<file path="src/rtl/car_sprite_mover_if.sv">
// car_sprite_mover_if: pixel-stream and control bundle for one car sprite engine.
//   en           step request (master -> engine)
//   colour       car draw colour (master -> engine)
//   plot,x,y     pixel write strobe and address toward the VGA plot arbiter
//   colour_out   pixel colour (0 while erasing)
//   x_pos        current origin x, for collision logic
//   moving_right current direction
//   busy, done   step in progress / one-cycle completion pulse
interface car_sprite_mover_if;
  logic       en;
  logic [2:0] colour;
  logic       plot;
  logic [7:0] x;
  logic [6:0] y;
  logic [2:0] colour_out;
  logic [7:0] x_pos;
  logic       moving_right;
  logic       busy;
  logic       done;

  modport master (
    output en, colour,
    input  plot, x, y, colour_out, x_pos, moving_right, busy, done
  );

  modport slave (
    input  en, colour,
    output plot, x, y, colour_out, x_pos, moving_right, busy, done
  );
endinterface

</file>
<file path="src/rtl/car_sprite_mover.sv">
// car_sprite_mover: moves one car sprite along a lane of the 160x120 playfield.
// Each accepted step erases the car at its old origin, advances the origin
// (wrap or bounce at the bounds), redraws it, then holds for a frame delay.
//   clk     system clock, rising edge
//   resetn  asynchronous active-low reset
//   bus     car_sprite_mover_if.slave (en/colour in; pixel stream, status out)
module car_sprite_mover #(
  parameter int CAR_W        = 8,
  parameter int CAR_H        = 4,
  parameter int X_START      = 62,
  parameter int Y_LANE       = 75,
  parameter int X_MIN        = 26,
  parameter int X_MAX        = 127,
  parameter int STEP         = 1,
  parameter bit DIR_RIGHT    = 1'b1,
  parameter bit BOUNCE       = 1'b0,
  parameter int DELAY_CYCLES = 83,
  parameter int HOLD_FRAMES  = 5
) (
  input logic               clk,
  input logic               resetn,
  car_sprite_mover_if.slave bus
);

  localparam int DW = (DELAY_CYCLES > 1) ? $clog2(DELAY_CYCLES) : 1;
  localparam int FW = (HOLD_FRAMES  > 1) ? $clog2(HOLD_FRAMES)  : 1;

  typedef enum logic [2:0] {S_IDLE, S_ERASE, S_MOVE, S_DRAW, S_HOLD} state_e;

  state_e        state_q;
  logic [3:0]    col_q;
  logic [2:0]    row_q;
  logic [7:0]    org_q;
  logic          dir_q;
  logic [DW-1:0] dly_q;
  logic [FW-1:0] frm_q;
  logic          plot_q;
  logic          done_q;
  logic [7:0]    x_q;
  logic [6:0]    y_q;

  // Scan position bookkeeping (column offset fastest).
  logic       last_col, last_row, scanning;
  logic [3:0] col_nx;
  logic [2:0] row_nx;

  assign last_col = (col_q == 4'(CAR_W - 1));
  assign last_row = (row_q == 3'(CAR_H - 1));
  assign scanning = (state_q == S_ERASE) || (state_q == S_DRAW);
  assign col_nx   = last_col ? 4'd0 : col_q + 4'd1;
  assign row_nx   = last_col ? row_q + 3'd1 : row_q;

  // Origin update applied on leaving MOVE; 9-bit so the compare never wraps.
  logic [7:0] org_d;
  logic       dir_d;
  logic [8:0] org9, sum9;

  assign org9 = {1'b0, org_q};
  assign sum9 = org9 + 9'(STEP);

  always_comb begin
    org_d = org_q;
    dir_d = dir_q;
    if (dir_q) begin
      if (sum9 <= 9'(X_MAX)) begin
        org_d = sum9[7:0];
      end else if (!BOUNCE) begin
        org_d = 8'(X_MIN);
      end else begin
        org_d = 8'(X_MAX);
        dir_d = 1'b0;
      end
    end else begin
      if (org9 >= 9'(X_MIN) + 9'(STEP)) begin
        org_d = org_q - 8'(STEP);
      end else if (!BOUNCE) begin
        org_d = 8'(X_MAX);
      end else begin
        org_d = 8'(X_MIN);
        dir_d = 1'b1;
      end
    end
  end

  // Pixel presented in the *next* cycle. Outputs are registered, so the FSM
  // loads the pixel one edge ahead: scan start uses (0,0), in-scan uses the
  // successor, and leaving MOVE already uses the updated origin.
  logic [7:0] scan_org;
  logic [3:0] scan_col;
  logic [2:0] scan_row;
  logic [8:0] pix_x_d;
  logic [7:0] pix_y_d;
  logic       pix_vis_d;

  assign scan_org  = (state_q == S_MOVE) ? org_d : org_q;
  assign scan_col  = scanning ? col_nx : 4'd0;
  assign scan_row  = scanning ? row_nx : 3'd0;
  assign pix_x_d   = {1'b0, scan_org} + 9'(scan_col);
  assign pix_y_d   = 8'(Y_LANE) + 8'(scan_row);
  assign pix_vis_d = (pix_x_d < 9'd160) && (pix_y_d < 8'd120);

  always_ff @(posedge clk or negedge resetn) begin
    if (!resetn) begin
      state_q <= S_IDLE;
      col_q   <= '0;
      row_q   <= '0;
      org_q   <= 8'(X_START);
      dir_q   <= DIR_RIGHT;
      dly_q   <= '0;
      frm_q   <= '0;
      plot_q  <= 1'b0;
      done_q  <= 1'b0;
      x_q     <= 8'(X_START);
      y_q     <= 7'(Y_LANE);
    end else begin
      done_q <= 1'b0;
      case (state_q)
        S_IDLE: begin
          if (bus.en) begin
            state_q <= S_ERASE;
            col_q   <= '0;
            row_q   <= '0;
            plot_q  <= pix_vis_d;
            x_q     <= pix_x_d[7:0];
            y_q     <= pix_y_d[6:0];
          end
        end
        S_ERASE, S_DRAW: begin
          if (last_col && last_row) begin
            plot_q <= 1'b0;
            if (state_q == S_ERASE) begin
              state_q <= S_MOVE;
            end else begin
              state_q <= S_HOLD;
              dly_q   <= '0;
              frm_q   <= '0;
            end
          end else begin
            col_q  <= col_nx;
            row_q  <= row_nx;
            plot_q <= pix_vis_d;
            x_q    <= pix_x_d[7:0];
            y_q    <= pix_y_d[6:0];
          end
        end
        S_MOVE: begin
          state_q <= S_DRAW;
          org_q   <= org_d;
          dir_q   <= dir_d;
          col_q   <= '0;
          row_q   <= '0;
          plot_q  <= pix_vis_d;
          x_q     <= pix_x_d[7:0];
          y_q     <= pix_y_d[6:0];
        end
        S_HOLD: begin
          if (dly_q == DW'(DELAY_CYCLES - 1)) begin
            dly_q <= '0;
            if (frm_q == FW'(HOLD_FRAMES - 1)) begin
              frm_q   <= '0;
              state_q <= S_IDLE;
              done_q  <= 1'b1;
            end else begin
              frm_q <= frm_q + 1'b1;
            end
          end else begin
            dly_q <= dly_q + 1'b1;
          end
        end
        default: state_q <= S_IDLE;
      endcase
    end
  end

  assign bus.plot         = plot_q;
  assign bus.x            = x_q;
  assign bus.y            = y_q;
  // Colour is passed through live while drawing; erase always writes black.
  assign bus.colour_out   = (state_q == S_DRAW) ? bus.colour : 3'd0;
  assign bus.x_pos        = org_q;
  assign bus.moving_right = dir_q;
  assign bus.busy         = (state_q != S_IDLE);
  assign bus.done         = done_q;

endmodule

</file>
<file path="src/flat_wrapper.sv">
// flat-port wrapper written by rule: the top's interface ports become plain ports
module car_sprite_mover_flat 
#(
  parameter int CAR_W        = 8,
  parameter int CAR_H        = 4,
  parameter int X_START      = 62,
  parameter int Y_LANE       = 75,
  parameter int X_MIN        = 26,
  parameter int X_MAX        = 127,
  parameter int STEP         = 1,
  parameter bit DIR_RIGHT    = 1'b1,
  parameter bit BOUNCE       = 1'b0,
  parameter int DELAY_CYCLES = 83,
  parameter int HOLD_FRAMES  = 5
)
  (clk, resetn, bus_en, bus_colour, bus_plot, bus_x, bus_y, bus_colour_out, bus_x_pos, bus_moving_right, bus_busy, bus_done);
  car_sprite_mover_if bus_i ();
  input logic clk;
  input logic resetn;
  input wire logic [$bits(bus_i.en)-1:0] bus_en;
  input wire logic [$bits(bus_i.colour)-1:0] bus_colour;
  output wire logic [$bits(bus_i.plot)-1:0] bus_plot;
  output wire logic [$bits(bus_i.x)-1:0] bus_x;
  output wire logic [$bits(bus_i.y)-1:0] bus_y;
  output wire logic [$bits(bus_i.colour_out)-1:0] bus_colour_out;
  output wire logic [$bits(bus_i.x_pos)-1:0] bus_x_pos;
  output wire logic [$bits(bus_i.moving_right)-1:0] bus_moving_right;
  output wire logic [$bits(bus_i.busy)-1:0] bus_busy;
  output wire logic [$bits(bus_i.done)-1:0] bus_done;
  assign bus_i.en = bus_en;
  assign bus_i.colour = bus_colour;
  assign bus_plot = bus_i.plot;
  assign bus_x = bus_i.x;
  assign bus_y = bus_i.y;
  assign bus_colour_out = bus_i.colour_out;
  assign bus_x_pos = bus_i.x_pos;
  assign bus_moving_right = bus_i.moving_right;
  assign bus_busy = bus_i.busy;
  assign bus_done = bus_i.done;
  car_sprite_mover #(.CAR_W(CAR_W), .CAR_H(CAR_H), .X_START(X_START), .Y_LANE(Y_LANE), .X_MIN(X_MIN), .X_MAX(X_MAX), .STEP(STEP), .DIR_RIGHT(DIR_RIGHT), .BOUNCE(BOUNCE), .DELAY_CYCLES(DELAY_CYCLES), .HOLD_FRAMES(HOLD_FRAMES)) u_core (.clk(clk), .resetn(resetn), .bus(bus_i));
endmodule
</file>
<file path="config.mk">
export PLATFORM = ihp-sg13g2
export DESIGN_NAME = car_sprite_mover_flat
export DESIGN_NICKNAME = d
export VERILOG_FILES = /design/src/rtl/car_sprite_mover_if.sv /design/src/rtl/car_sprite_mover.sv /design/src/flat_wrapper.sv
export SDC_FILE = /design/constraint.sdc
export NUM_CORES = 1
export LEC_CHECK = 0
export ABC_AREA = 1
export BUFFER_PORTS_ARGS = -buffer_cell sg13g2_buf_1
export CORE_UTILIZATION = 43
export CTS_CLUSTER_SIZE = 6
export DETAILED_ROUTE_END_ITERATION = 7
export GPL_ROUTABILITY_DRIVEN = 0
export GPL_TIMING_DRIVEN = 0
export PLACE_DENSITY = 0.74
export SLEW_MARGIN = 20
export SYNTH_ARGS = -nofsm -noshare
export SYNTH_HDL_FRONTEND = slang
export SYNTH_SLANG_ARGS = --single-unit
</file>
<file path="constraint.sdc">
create_clock -name clk -period 2.1 [get_ports clk]
set_clock_uncertainty 0.1 [all_clocks]
set_input_delay 0.21 -clock clk [delete_from_list [all_inputs] [get_ports clk]]
set_output_delay 0.21 -clock clk [all_outputs]
set_load 0.005 [all_outputs]
</file>
==> flow_metrics.py <==
metrics = {
    "cts": {
        "insertion_delay_ns": 0.23,
        "cts_buffers": 9,
        "clkTransAtPathRegs_ns": 0.05,
        "ctsHoldBuffers": 0,
        "cts_tree": "built",
        "clk_path_buf_depth": 2,
        "h-tree-depth": 3,
        "cts.sinks": 43,
        "root_buffer": "buf_4",
    },
    "place": {
        "place_inst": 318,
        "portBuffers": 32,
        "dp_hpwl_um": 5570,
    },
    "power": {
        "p_leak_nw": 302,
        "ir_worst_vdd_mv": 10.6,
        "powerDensity_nw_per_um2": 671,
        "power_w": 0.00303,
    },
    "synth": {
        "yosys_register_bits": 43,
        "ys_warn_count": 1,
        "synthFlopType": "dfrbpq_1",
        "syn_inst": 275,
        "ys_seq_area_share_pct": 52.3,
        "synth_area_per_cell_sq_um": 14.6,
        "yosysUniqueCellTypes": 28,
        "syn_area_sq_um": 4030,
    },
    "timing": {
        "slew_headroom_pct": 90.0,
        "rsz0062_at_grt": "false",
        "final.setup.tns_ns": 0,
        "tightest_slew_ns": 0.252,
        "fin_crit_ns": 1.86,
        "slew_viol_final": 0,
        "fmax_ghz": 0.538,
        "setup_viol": 0,
        "drv_fanout": 0,
        "hold_violations": 0,
        "min_period_over_period_pct": 88.5,
    },
    "setup_path": {
        "reg2reg_depth": 17,
        "path_delay_family": "simple AND/OR/NAND/NOR gates",
        "crit_buf_inv": 6,
        "worstSetupPathType": "flip-flop to flip-flop",
        "rr_endpoint": "u_core.dly_q[6]$_DFFE_PN0P_",
        "crit_required_ns": 2.10,
        "cp-end-kind": "flip-flop",
        "reg2reg_slack_ns": 0.24,
        "critPathMaxFanout": 6,
        "critPathArrivalTime_ns": 1.86,
        "critical_path.cell_chain": "nand2_1, nor3_1, inv_1, nor2_1, inv_1, nor2_1, inv_1, nor2_2, inv_1, nor2_1, nor2_1, inv_2, and3_1, nand2_1, inv_1, nor2_1, nor3_1",
        "r2r_start": "u_core.col_q[0]$_DFFE_PN0P_",
        "start_kind": "flip-flop",
        "slowest_delay_ns": 0.22,
        "slowest_stage": "dfrbpq_1",
    },
    "outcome": {
        "outcome": "completed",
    },
    "global_route": {
        "grt.overflow.total": 0,
        "use_metal4_pct": 0,
        "metal3_usage_pct": 9.17,
        "grt_pass1_wl_um": 11400,
        "grt_max_degree": 9,
        "grtUsagemetal2_pct": 15.6,
        "grt_antenna_before_repair": 0,
        "grt_pass1_vias": 1894,
        "top_usage_layer": "Metal2",
        "grt_usage_pct": 5.99,
    },
    "route": {
        "dr.first_iter.drc_count": 116,
        "vias": 1841,
        "finalWirelength_um": 7180,
        "postRouteAntennaNets": 0,
        "remaining_drc_errors": 0,
        "firstDrtPassIters": 4,
        "wire_per_inst_um": 21.5,
        "viasPerCell": 5.51,
    },
    "min_path": {
        "holdPathStages": 2,
        "hold_path_end": "u_core.col_q[3]$_DFFE_PN0P_",
        "min_path_type": "flip-flop to flip-flop",
        "worstHoldStart": "u_core.col_q[3]$_DFFE_PN0P_",
    },
    "die": {
        "fp.coreArea_sq_um": 9120,
        "chipHeight_um": 132,
        "die_w_um": 132,
        "dieArea_sq_um": 17400,
        "rows": 25,
        "nWellTaps": 0,
        "top_level_ports": 36,
        "initial_core_util_pct": 44.2,
    },
    "cells_and_area": {
        "final_cells": 334,
        "final_cell_mix": "inv_1, buf_1, dfrbpq_1, nor2_1, nand2_1",
        "n_antenna_cell": 0,
        "drive_above_1_share_pct": 8.68,
        "fin_nets": 337,
        "final_util_pct": 49.5,
        "area_delta_synth_final_pct": 12.0,
        "mostFrequentLayoutCell": "inv_1",
    },
    "run": {
        "maxCapViolCount": 0,
    },
}
[synthesized netlist by cell type (3+ instances only)]
library cell,number,area share (%)
inv_1,50,6.8
dfrbpq_1,43,52
nor2_1,34,6.1
nand2_1,32,5.8
a21oi_1,22,5.0
o21ai_1,18,4.1
nand2_2,11,3.0
nor3_1,11,2.5
xnor2_1,8,2.9
nand3_1,7,1.6
nor2b_1,6,1.4
buf_1,5,0.90
nor2_2,4,1.1
a21o_1,3,0.95
nand2b_1,3,0.68
[metal layers]
layer | vias up | wire [um]
Metal1 | 1002 | -
Metal2 | 798 | 4010
Metal3 | 41 | 2980
Metal4 | 0 | 179
Metal5 | - | 0
[logic make-up after synthesis]
logic type	after synthesis	share of synthesized area (%)
xor gates and xnor gates	10	3.61
other	2	0.361
and+or+nand+nor	115	23.9
AOI/OAI and AO/OA	46	11.0
buffers and inverters	58	8.29
DFF	43	52.3
muxes	1	0.451
[power breakdown]
group          total (W)  switching [W]  internal [W]
Sequential       0.00160      0.0000997       0.00150
Clock           0.000360       0.000195      0.000165
Combinational    0.00106       0.000648      0.000416
[timing repair]
| action | 4_1_cts | 5_1_grt |
|---|---|---|
| setup buffers | 0 | 2 |
| setup endpoints to repair | 0 | 2 |
| resized for setup | 0 | 0 |
[registers in the layout, indices dropped and copies added, names as in the netlist]
register	flops
u_core.bus.done	1
u_core.bus.plot	1
u_core.bus.x	8
u_core.bus.x_pos	8
u_core.bus.y	5
u_core.col_q	4
u_core.dly_q	7
u_core.frm_q	3
u_core.row_q	3
u_core.state_q	3
[worst reg2reg max path, stage delays in order, from the launching register on]
cell      delay (ns)
dfrbpq_1        0.22
nand2_1         0.11
nor3_1          0.10
inv_1           0.06
nor2_1          0.06
inv_1           0.06
nor2_1          0.06
inv_1           0.07
nor2_2          0.11
inv_1           0.06
nor2_1          0.12
nor2_1          0.12
inv_2           0.09
and3_1          0.16
nand2_1         0.07
inv_1           0.06
nor2_1          0.04
nor3_1          0.07
[stage by stage]
stage	hold slack [ns]	instance area [sq um]	setup WS [ns]
final	0.195	4510	0.242
after global routing	0.217	4510	0.0269
after CTS	0.195	4500	0.216
after detailed placement	0.182	4340	0.239
after global placement	0.173	4270	0.280
after floorplan	0.159	4030	0.497
[cell type report]
cell class | instances | area [sq um]
buffer | 5 | 36.3
clock inverter | 5 | 27.2
clock buffer | 9 | 131
fill | 547 | 4610
inverter | 53 | 298
sequential | 43 | 2110
tie | 3 | 21.8
multi-input combinational | 172 | 1570
timing repair buffer | 44 | 319
[worst max-delay path by stage]
stage,startpoint,slack [ns],endpoint,cells after the start
6_report,u_core.col_q[0]$_DFFE_PN0P_,0.24,u_core.dly_q[6]$_DFFE_PN0P_,17
2_1_floorplan,u_core.state_q[2]$_DFFE_PN0P_,0.50,u_core.bus.plot$_DFFE_PN0P_,19
4_1_cts,u_core.state_q[2]$_DFFE_PN0P_,0.22,u_core.bus.x[7]$_DFFE_PN0P_,18
3_5_place_dp,u_core.state_q[2]$_DFFE_PN0P_,0.24,u_core.bus.plot$_DFFE_PN0P_,19
3_3_place_gp,u_core.state_q[2]$_DFFE_PN0P_,0.28,u_core.bus.plot$_DFFE_PN0P_,19
5_1_grt,u_core.state_q[2]$_DFFE_PN0P_,0.03,u_core.bus.x[7]$_DFFE_PN0P_,18
Power figures use the tool's default switching activity.
